### src/rtl/adder_pkg.sv
// ============================================================================
// Module   : adder_pkg
// Desc     : Shared state encoding, default width and counter sizing for the
//            bit-serial adder.
// Revision : 1.0 - initial release
// ============================================================================
`default_nettype none

package adder_pkg;

  localparam int DEFAULT_WIDTH = 8;

  typedef enum logic [1:0] {
    IDLE = 2'd0,
    RUN  = 2'd1,
    DONE = 2'd2
  } state_t;

  // Bit counter must index 0..WIDTH-1; keep at least one bit.
  function automatic int cnt_width(input int w);
    return (w > 1) ? $clog2(w) : 1;
  endfunction

endpackage

`default_nettype wire

### src/rtl/serial_bit_slice.sv
// ============================================================================
// Module   : serial_bit_slice
// Desc     : Single full adder plus carry register with load and enable.
// Revision : 1.0 - initial release
// ============================================================================
`default_nettype none

module serial_bit_slice (
  input  logic clk,
  input  logic reset_n,
  input  logic a,
  input  logic b,
  input  logic load,
  input  logic load_val,
  input  logic en,
  output logic s,
  output logic co,
  output logic carry
);

  logic r_carry;

  always_comb begin
    s  = a ^ b ^ r_carry;
    co = (a & b) | (a & r_carry) | (b & r_carry);
  end

  always_ff @(posedge clk) begin
    if (!reset_n) begin
      r_carry <= 1'b0;
    end else if (load) begin
      r_carry <= load_val;
    end else if (en) begin
      r_carry <= co;
    end
  end

  assign carry = r_carry;

endmodule

`default_nettype wire

### src/rtl/serial_adder.sv
// ============================================================================
// Module   : serial_adder
// Desc     : Bit-serial WIDTH-bit adder, LSB first, one bit per clock, with
//            valid/ready handshakes on operand and result sides.
//            Optional macro SERIAL_ADDER_SUBTRACT_EN adds a 'sub' port (a - b).
// Revision : 1.0 - initial release
// ============================================================================
`default_nettype none

module serial_adder
  import adder_pkg::*;
#(
  parameter int WIDTH = DEFAULT_WIDTH
) (
  input  logic             clk,
  input  logic             reset_n,
  input  logic             in_valid,
  output logic             in_ready,
  input  logic [WIDTH-1:0] a,
  input  logic [WIDTH-1:0] b,
  input  logic             cin,
`ifdef SERIAL_ADDER_SUBTRACT_EN
  input  logic             sub,
`endif
  output logic             out_valid,
  input  logic             out_ready,
  output logic [WIDTH-1:0] sum,
  output logic             cout,
  output logic             overflow
);

  localparam int CNT_W = cnt_width(WIDTH);
  localparam logic [CNT_W-1:0] c_last = CNT_W'(WIDTH - 1);

  state_t           r_state;
  state_t           w_next;
  logic [CNT_W-1:0] r_count;
  logic [WIDTH-1:0] r_a_sr;
  logic [WIDTH-1:0] r_b_sr;
  logic [WIDTH-1:0] r_sum;
  logic             r_cout;
  logic             r_ovf;

  logic             w_b_load;
  logic [WIDTH-1:0] w_b_init;
  logic             w_c_init;
  logic             w_load;
  logic             w_en;
  logic             w_last;
  logic             w_s;
  logic             w_co;
  logic             w_carry;

`ifdef SERIAL_ADDER_SUBTRACT_EN
  // Two's-complement subtract: a + ~b + 1.
  assign w_b_init = sub ? ~b : b;
  assign w_c_init = sub ? 1'b1 : cin;
`else
  assign w_b_init = b;
  assign w_c_init = cin;
`endif

  assign w_b_load = (r_state == IDLE) && in_valid;
  assign w_load   = w_b_load;
  assign w_en     = (r_state == RUN);
  assign w_last   = (r_count == c_last);

  serial_bit_slice u_slice (
    .clk      (clk),
    .reset_n  (reset_n),
    .a        (r_a_sr[0]),
    .b        (r_b_sr[0]),
    .load     (w_load),
    .load_val (w_c_init),
    .en       (w_en),
    .s        (w_s),
    .co       (w_co),
    .carry    (w_carry)
  );

  always_ff @(posedge clk) begin
    if (!reset_n) begin
      r_state <= IDLE;
    end else begin
      r_state <= w_next;
    end
  end

  always_comb begin
    w_next = r_state;
    case (r_state)
      IDLE:    if (in_valid)  w_next = RUN;
      RUN:     if (w_last)    w_next = DONE;
      DONE:    if (out_ready) w_next = IDLE;
      default: w_next = IDLE;
    endcase
  end

  always_ff @(posedge clk) begin
    if (!reset_n) begin
      r_count <= '0;
      r_a_sr  <= '0;
      r_b_sr  <= '0;
      r_sum   <= '0;
      r_cout  <= 1'b0;
      r_ovf   <= 1'b0;
    end else begin
      if (w_b_load) begin
        r_a_sr  <= a;
        r_b_sr  <= w_b_init;
        r_count <= '0;
      end else if (w_en) begin
        r_a_sr  <= {1'b0, r_a_sr[WIDTH-1:1]};
        r_b_sr  <= {1'b0, r_b_sr[WIDTH-1:1]};
        r_sum   <= {w_s, r_sum[WIDTH-1:1]};
        r_count <= r_count + 1'b1;
        // On the MSB, carry-in vs carry-out of that bit gives signed overflow.
        if (w_last) begin
          r_cout <= w_co;
          r_ovf  <= w_carry ^ w_co;
        end
      end
    end
  end

  assign in_ready  = (r_state == IDLE);
  assign out_valid = (r_state == DONE);
  assign sum       = r_sum;
  assign cout      = r_cout;
  assign overflow  = r_ovf;

endmodule

`default_nettype wire

### config.mk
export PLATFORM = asap7
export DESIGN_NAME = serial_adder
export DESIGN_NICKNAME = d
export VERILOG_FILES = /design/src/rtl/adder_pkg.sv /design/src/rtl/serial_bit_slice.sv /design/src/rtl/serial_adder.sv
export SDC_FILE = /design/constraint.sdc
export NUM_CORES = 1
export LEC_CHECK = 0
export BUFFER_PORTS_ARGS = -buffer_cell BUFx2_ASAP7_75t_R
export CORE_ASPECT_RATIO = 0.6
export CORE_MARGIN = 0.75
export CORE_UTILIZATION = 40
export CORNER = BC
export CTS_CLUSTER_DIAMETER = 40
export DETAILED_ROUTE_END_ITERATION = 7
export PLACE_DENSITY = 0.69
export SYNTH_ARGS = -nofsm -noshare
export SYNTH_HDL_FRONTEND = slang
export SYNTH_SLANG_ARGS = --single-unit
### constraint.sdc
# times in ps, capacitances in fF
create_clock -name clk -period 337 [get_ports clk]
set_clock_uncertainty 10 [all_clocks]
set_input_delay 67.4 -clock clk [delete_from_list [all_inputs] [get_ports clk]]
set_output_delay 67.4 -clock clk [all_outputs]
set_load 2 [all_outputs]
==> results.json, run 1 <==
{
  "p_switching_uw": 76.3,
  "p_int_uw": 212,
  "crit_fanout": 17,
  "cts_root_buffer": "BUFx2",
  "grt_start_max_net_pins": 33,
  "drt-initial-drc-count": 29,
  "critPathCaptureType": "output port",
  "p_comb_share_pct": 16.6,
  "drive_gt1_share_pct": 39.7,
  "timing.fmax_mhz": 4230,
  "switching_share_pct": 26.5,
  "p_clk_share_pct": 28.4,
  "synth_cell_types": 24,
  "insertion_delay_ps": 36,
  "seq_power_share_pct": 55.1,
  "portBuffers": 32,
  "synth_area_per_cell_um2": 0.129,
  "fin_ws_ps": 100,
  "dr.pass1.iters": 4,
  "finalSetupTns_ps": 0,
  "critical_path_class": "flip-flop to output port",
  "place_area_um2": 23.6,
  "rsz0062_at_grt": "false",
  "outcome": "finished clean",
  "vias": 1493,
  "routed_via_density": 6.38,
  "overflow": 0,
  "grt_pass1_vias": 1391,
  "io_pins": 33,
  "hold_path_class": "primary input to flip-flop",
  "fin_crit_ps": 237,
  "dieArea_um2": 77.8,
  "syn_area_um2": 21.2,
  "finalPower_uw": 288,
  "yosysTopAreaCell": "DFFHQNx1",
  "finalHoldViolCount": 0,
  "maxCapViolations": 0,
  "synth_area_leaders": "DFFHQNx1 44%, AO32x1 8.2%, OA21x2 7.7%, INVx1 6.6%, NOR2x1 6.2%",
  "cts_setup_buffers": 0,
  "syn_nets": 186,
  "dpl.hpwl_um": 244,
  "ir_drop_mv": 3.01,
  "finalNetCount": 215,
  "crit_required_ps": 260,
  "netlist_instances": 164,
  "avgRoutedWirePerCell_um": 1.53,
  "area_growth_syn_to_layout_pct": 14.0,
  "tritoncts": "built",
  "multi_input_area_um2": 9.21,
  "drt-total-wl_um": 359,
  "start_util_pct": 42.1,
  "setup_viol": 0,
  "cts_resized": 0,
  "routabilityCongestion": 0.532,
  "yosys_warnings": 1,
  "nFillCells": 281,
  "p_per_area_mw_per_mm2": 11900,
  "r2r_slack_ps": 152,
  "grtUsageTotal_pct": 5.99,
  "cts_made_buffers": 5,
  "tightest_slew_ps": 79.0,
  "die_w_um": 10.9,
  "register_area_um2": 9.33,
  "die_h_um": 7.14,
  "core_um2": 50.4,
  "leakagePower_nw": 14.1,
  "ant_nets": 0,
  "num_rows": 20,
  "slew_headroom_pct": 75.3,
  "numPlacedInstances": 226,
  "synth_seq_cells": 32,
  "ctsLongestPathBuffers": 2,
  "crit_arrival_ps": 159,
  "grt_pass1_wl_um": 595,
  "path_clk_slew_ps": 21,
  "pre_cts_ws_ps": 130,
  "cts_sinks": 32,
  "slew_viol_final": 0,
  "h-tree-depth": 2,
  "drc_errors": 0,
  "n_antenna_cell": 0,
  "startpoint_type": "flip-flop",
  "hold_buffers": 0,
  "fin_cells": 234,
  "yosys.area.top_type_share_pct": 44.0,
  "fin_area_um2": 24.2,
  "period_share_pct": 70.2,
  "yosysSeqAreaShare_pct": 44.0
}
-- routing by layer --
layer	global-route usage (%)	routed length, um
M2	14.6	165
M3	9.93	149
M4	2.49	27
M5	2.44	16
M6	0	0
M7	0	0
-- cell usage in the layout (no fill, tap or decap), drive strengths merged --
cell type / netlist / layout
XOR2: 2 / 2
FA: 1 / 1
AO32: 15 / 15
AOI21: 1 / 1
OAI21: 1 / 1
INV: 34 / 34
NOR2: 15 / 15
BUF: 10 / 40
OA21: 16 / 16
OA211: 11 / 11
OR4: 1 / 1
OAI22: 2 / 2
NAND2: 5 / 5
AND3: 2 / 2
DFFHQN: 32 / 32
OR3: 9 / 9
AND2: 5 / 5
AND4: 1 / 1
OR2: 1 / 1
-- kinds of logic after synthesis --
family                   share of synthesized area, %
AND/OR/NAND/NOR                                  16.5
XOR/XNOR                                         1.51
flip-flops                                       44.0
adder cells (fa/ha/maj)                         0.962
AO/OA/AOI/OAI                                    24.5
buffers and inverters                            12.6
-- Yosys cell counts (all sizes together) --
library cell / n
FA: 1
OAI21: 1
DFFHQN: 32
AO32: 15
BUF: 10
AND2: 5
XOR2: 2
AND3: 2
OAI22: 2
OR4: 1
OR2: 1
OA21: 16
NAND2: 5
AND4: 1
AOI21: 1
OR3: 9
INV: 34
OA211: 11
NOR2: 15
-- critical path: stages (launching register included) --
cell and delay, ps:
DFFHQNx1 66, AND2x4 34, BUFx2 20
-- final timing paths --
| check | cells past startpoint | endpoint | start |
|---|---|---|---|
| worst max-delay path | 2 | in_ready | r_state[0]$_SDFFE_PN0P_ |
| worst min-delay path | 3 | r_state[1]$_SDFFE_PN0P_ | out_ready |
| worst max register to register | 4 | r_b_sr[6]$_SDFFE_PN0P_ | r_state[0]$_SDFFE_PN0P_ |
| worst min register to register | 2 | r_count[2]$_SDFFE_PP0P_ | r_count[2]$_SDFFE_PP0P_ |
-- flip-flops by register name, summed over array words and instances (netlist names) --
signal,cells
r_a_sr,8
r_b_sr,8
sum,8
r_count,3
r_state,2
cout,1
overflow,1
u_slice.carry,1
-- per-stage QoR --
step                      utilization, %  hold slack (ps)
after detailed placement            46.7             36.3
after floorplan                        -             34.1
final                               47.9             36.4
after global placement              46.7             35.7
after global routing                47.9             34.9
after CTS                           47.9             35.6
-- layout make-up --
type	count	area share, %
Multi-Input combinational cell	88	38.1
Inverter	34	6.27
Tap cell	40	4.82
Sequential cell	32	38.6
Timing Repair Buffer	32	9.64
Clock buffer	8	2.59
-- power groups by stage --
stage	Sequential [mW]	Combinational [mW]	Clock, mW
2_1_floorplan	0.163	0.0420	0
3_3_place_gp	0.164	0.0477	0
3_5_place_dp	0.164	0.0476	0
4_1_cts	0.159	0.0479	0.0833
5_1_grt	0.159	0.0502	0.0889
6_report	0.159	0.0477	0.0817
No activity file was read; power rests on OpenSTA's default activity.
==> inputs of run 2 (changes only) <==
Settings changed: ABC_AREA set to 1, PLACE_DENSITY 0.69 to 0.68.
Clock period 337 ps to 221 ps, I/O delays scaled along.
==> run 2 against run 1 <==
  * Highest routed layer unchanged
  * Sequential share of layout area is 7.2 points lower
  * Via count grew 5.2%
  * Largest power group unchanged
  * Critical path type unchanged
  * Final cell count is 18% higher
  * Final area is 23% higher
  * Sequential power up 56%
  * Critical endpoint is now out_valid
  * Synthesized area is 21% higher
  * Core utilization grew 0.65 points
  * Non-clock buffer count is 7 higher
==> results.json, run 2 <==
{
  "num_rows": 22,
  "async_flop_share_pct": 0,
  "finalHoldViolCount": 0,
  "rr_endpoint": "r_b_sr[3]$_SDFFE_PN0P_",
  "numPlacedInstances": 267,
  "min_from": "reset_n",
  "timing.fmax_mhz": 5070,
  "slew_viol_final": 0,
  "r2r_cells": 5,
  "outcome": "finished clean",
  "drt-initial-drc-count": 8,
  "startpoint_type": "flip-flop",
  "syn_nets": 217,
  "h-tree-depth": 2,
  "synth_area_per_cell_um2": 0.132,
  "hold_path_class": "primary input to flip-flop",
  "netlist_instances": 195,
  "cts_sinks": 32,
  "dieArea_um2": 91.3,
  "drc_errors": 0,
  "synth_cell_types": 21,
  "slew_headroom_pct": 80.4,
  "routed_via_density": 5.71,
  "area_growth_syn_to_layout_pct": 15.8,
  "tritoncts": "built",
  "yosys_most_used_dff": "DFFHQNx1",
  "io_pins": 33,
  "final_cell_mix": "45 x AOI21x1, 37 x BUFx2, 34 x INVx1",
  "tightest_slew_ps": 62.6,
  "r2r_slack_ps": 47,
  "yosysMostFrequentCell": "AOI21x1",
  "grt_pass1_vias": 1549,
  "grt_pass1_wl_um": 690,
  "maxCapViolations": 0,
  "overflow": 0,
  "crit_required_ps": 167,
  "drive_gt1_share_pct": 26.0,
  "leakagePower_nw": 16.3,
  "yosysSeqAreaShare_pct": 36.3,
  "cts_root_buffer": "BUFx2",
  "nFillCells": 325,
  "start_util_pct": 42.0,
  "vias": 1570,
  "crit_start": "r_state[1]$_SDFFE_PN0P_",
  "p_per_area_mw_per_mm2": 18600,
  "fin_cells": 275,
  "ir_drop_mv": 8.10,
  "layout.cells.most_common": "AOI21x1",
  "hold_buffers": 0,
  "avgRoutedWirePerCell_um": 1.45,
  "cts_setup_buffers": 0,
  "synth_area_leaders": "DFFHQNx1 36%, AOI21x1 20%, NOR3x1 11%, NAND2x1 7.8%, INVx1 5.8%",
  "ant_nets": 0,
  "critPathCaptureType": "output port",
  "cts_resized": 0,
  "grtUsageTotal_pct": 6.11,
  "core_um2": 61.3,
  "crit_arrival_ps": 143,
  "insertion_delay_ps": 38,
  "grt_start_max_net_pins": 21,
  "synth_seq_cells": 32,
  "die_w_um": 11.8,
  "die_h_um": 7.71,
  "drt-total-wl_um": 400,
  "path_clk_slew_ps": 24,
  "critical_path_class": "flip-flop to output port",
  "setup_viol": 0,
  "holdPathStages": 2,
  "worstSetupEndpoint": "out_valid",
  "yosys.area.top_type_share_pct": 36.3,
  "crit_fanout": 4,
  "dr.pass1.iters": 2,
  "yosysTopAreaCell": "DFFHQNx1",
  "period_share_pct": 89.3,
  "cts_made_buffers": 5,
  "finalNetCount": 252,
  "r2r-start": "r_state[1]$_SDFFE_PN0P_",
  "routabilityCongestion": 0.531,
  "n_antenna_cell": 0,
  "synth_common_cells": "45 x AOI21x1, 34 x INVx1, 32 x DFFHQNx1, 23 x NAND2x1, 17 x NOR3x1",
  "ctsLongestPathBuffers": 2,
  "fin_crit_ps": 197,
  "rsz0062_at_grt": "false",
  "yosys_warnings": 1,
  "portBuffers": 32,
  "dpl.hpwl_um": 295,
  "finalSetupTns_ps": 0,
  "syn_area_um2": 25.7
}
-- run 2: cell count changes after synthesis, sizes merged, moves of 9 or more --
| cell | before | now |
|---|---|---|
| OA211 | 11 | 0 |
| AOI21 | 1 | 45 |
| AO21 | 0 | 9 |
| OA21 | 16 | 1 |
| NAND2 | 5 | 27 |
| NOR3 | 0 | 17 |
| AO32 | 15 | 0 |
| OR3 | 9 | 0 |
-- run 2: metrics by stage --
step | util [%] | hold slack [ps] | area [um2] | total power, mW | setup WS [ps]
after floorplan | - | 27.0 | 25.7 | 0.340 | 54.7
after global placement | 46.8 | 28.2 | 28.7 | 0.355 | 50.6
after detailed placement | 46.8 | 28.4 | 28.7 | 0.355 | 48.8
after CTS | 48.6 | 5.57 | 29.8 | 0.558 | 22.2
after global routing | 48.6 | 3.94 | 29.8 | 0.571 | 17.5
final | 48.6 | 6.72 | 29.8 | 0.552 | 23.7
-- run 2: cells by family after synthesis --
kind of cell / after synthesis / synth area share (%)
buffers and inverters: 49 / 12.0
AND/OR/NAND/NOR: 54 / 24.9
AO/OA/AOI/OAI: 57 / 24.8
adder cells (fa/ha/maj): 1 / 0.794
XOR/XNOR: 2 / 1.25
flip-flops: 32 / 36.3
-- run 2: critical path, stage by stage (launching register included) --
cell	delay, ps
DFFHQNx1	63
NOR2x1	21
BUFx2	20
-- run 2: how the worst min path moves through the flow --
stage,endpoint,slack (ps)
after floorplan,sum[0]$_SDFFE_PN0P_,27
after global placement,sum[0]$_SDFFE_PN0P_,28
after detailed placement,sum[0]$_SDFFE_PN0P_,28
after CTS,r_state[0]$_SDFFE_PN0P_,6
after global routing,r_state[0]$_SDFFE_PN0P_,4
final,r_state[0]$_SDFFE_PN0P_,7
-- run 2: where the power goes --
part	internal [mW]	switching (mW)
logic	0.0390	0.0593
clock network	0.123	0.0831
registers	0.235	0.0125
total	0.397	0.155
-- run 2: cell type report --
cell class              count  area (um2)  share of cell area [%]
repair buffers             39        3.00                    10.1
flip-flops and latches     32        9.33                    31.3
clock inverters             1      0.0729                   0.245
clock buffers               7        1.04                    3.48
inverters                  38        1.75                    5.88
multi-input cells         114        13.3                    44.7
well taps                  44        1.28                    4.31
-- run 2: metal layers --
layer	share of wire, %	track usage [%]	wire length [um]
M5	3.3	2.24	13
M7	0	0	0
M6	0	0	0
M4	8.3	2.81	33
M2	53	16.4	210
M3	36	8.83	143
==> inputs of run 3 (changes only) <==
Settings changed: RECOVER_POWER set to 100.
==> run 3 against run 2 <==
  * Setup slack worse by 3.1 ps
  * Highest routed layer unchanged
  * Via count up 0.13%
  * Total power down 0.26%
  * Maximum frequency fell by 1.6%
  * Final area down 0.44%
  * Clock-buffer cell count unchanged
  * Final cell count stayed put
  * Sequential power hardly changed
  * Combinational power fell by 1%
  * Global-route usage stayed put
  * Critical endpoint unchanged
==> results.json, run 3 (synthesis gave the netlist of run 2 again) <==
{
  "path_clk_slew_ps": 24,
  "fin_ws_ps": 20.5,
  "hold_path_class": "primary input to flip-flop",
  "numPlacedInstances": 267,
  "final_util_pct": 48.4,
  "setup_viol": 0,
  "rr_endpoint": "r_count[2]$_SDFFE_PP0P_",
  "maxCapViolations": 0,
  "hold_end": "r_state[0]$_SDFFE_PN0P_",
  "r2r_cells": 6,
  "io_pins": 33,
  "hold_buffers": 0,
  "finalSetupTns_ps": 0,
  "final_cell_mix": "45 x AOI21x1, 40 x BUFx2, 36 x INVx1",
  "outcome": "finished clean",
  "routabilityCongestion": 0.531,
  "drt-initial-drc-count": 8,
  "use_m2_pct": 16.4,
  "drc_errors": 0,
  "die_w_um": 11.8,
  "routed_via_density": 5.72,
  "min_from": "reset_n",
  "startpoint_type": "flip-flop",
  "grt_pass1_wl_um": 690,
  "grt_pass1_vias": 1549,
  "tritoncts": "built",
  "ctsLongestPathBuffers": 2,
  "grtUsagem3_pct": 8.83,
  "crit_arrival_ps": 146,
  "p_per_area_mw_per_mm2": 18600,
  "holdPathStages": 2,
  "ir_drop_mv": 8.08,
  "grt_start_max_net_pins": 21,
  "insertion_delay_ps": 38,
  "portBuffers": 32,
  "dr.pass1.iters": 2,
  "critical_path_class": "flip-flop to output port",
  "rsz0062_at_grt": "false",
  "hold_ws_ps": 6.75,
  "overflow": 0,
  "h-tree-depth": 2,
  "fin_crit_ps": 200,
  "area_growth_syn_to_layout_pct": 15.3,
  "dieArea_um2": 91.3,
  "n_antenna_cell": 0,
  "period_share_pct": 90.7,
  "die_h_um": 7.71,
  "pre_cts_ws_ps": 48.8,
  "avgRoutedWirePerCell_um": 1.44,
  "timing.fmax_mhz": 4990,
  "r2r-start": "r_state[0]$_SDFFE_PN0P_",
  "cts_root_buffer": "BUFx2",
  "slew_headroom_pct": 69.4,
  "cts_setup_buffers": 0,
  "start_util_pct": 42.0,
  "place_area_um2": 28.7,
  "ant_nets": 0,
  "finalPower_uw": 551,
  "grtUsageTotal_pct": 6.11,
  "cts_resized": 0,
  "cts_sinks": 32,
  "drive_gt1_share_pct": 24.7,
  "core_um2": 61.3,
  "slew_viol_final": 0,
  "crit_fanout": 4,
  "r2r_slack_ps": 28,
  "finalHoldViolCount": 0,
  "tightest_slew_ps": 98.0,
  "num_rows": 22,
  "busiest_layer": "M2",
  "cts_made_buffers": 5,
  "layout.cells.most_common": "AOI21x1",
  "critPathCaptureType": "output port",
  "fin_area_um2": 29.6,
  "crit_required_ps": 167,
  "dpl.hpwl_um": 295,
  "leakagePower_nw": 16.2,
  "finalNetCount": 252,
  "fin_cells": 275,
  "nFillCells": 324,
  "vias": 1572,
  "drt-total-wl_um": 397,
  "use_m4_pct": 2.81
}
[run 3: changes by cell type in the layout (fill, tap and decap cells not counted)]
| cell | previous run | this run |
|---|---|---|
| BUFx2 | 37 | 40 |
| BUFx3 | 6 | 3 |
| INVx1 | 34 | 36 |
| INVx2 | 3 | 1 |
| NOR2x1 | 6 | 7 |
| NOR2x2 | 1 | 0 |
[run 3: critical path, stage by stage (launching register included)]
cell and delay (ps):
DFFHQNx1 51, INVx1 22, NOR2x1 14, BUFx2 20
[run 3: power breakdown]
part,leakage [nW],switching (mW),internal (mW),total [mW]
sequential,5.21,0.0124,0.235,0.247
clock,0.951,0.0830,0.123,0.206
combinational,10.0,0.0588,0.0384,0.0972
[run 3: worst max-delay path by stage]
stage                                        from  depth (start not counted)  slack (ps)                endpoint
after floorplan           r_state[1]$_SDFFE_PN0P_                          6          55  r_a_sr[1]$_SDFFE_PN0P_
after global placement    r_state[1]$_SDFFE_PN0P_                          5          51  r_b_sr[0]$_SDFFE_PN0P_
after detailed placement                 in_valid                          6          49  r_b_sr[3]$_SDFFE_PN0P_
after CTS                 r_state[1]$_SDFFE_PN0P_                          2          22               out_valid
after global routing      r_state[0]$_SDFFE_PN0P_                          3          12               out_valid
final                     r_state[0]$_SDFFE_PN0P_                          3          21               out_valid
[run 3: metal layers]
metal / wire length, um / part of all wire (%)
M7: 0 / 0
M5: 13 / 3.3
M3: 144 / 36
M4: 33 / 8.3
M2: 205 / 52
M6: 0 / 0
[run 3: layout make-up]
cell class	instances	area [um2]	area share [%]
well taps	44	1.28	4.33
clock buffers	7	1.04	3.49
inverters	38	1.72	5.80
clock inverters	1	0.0729	0.246
flip-flops and latches	32	9.33	31.5
repair buffers	39	2.96	9.99
multi-input cells	114	13.2	44.7
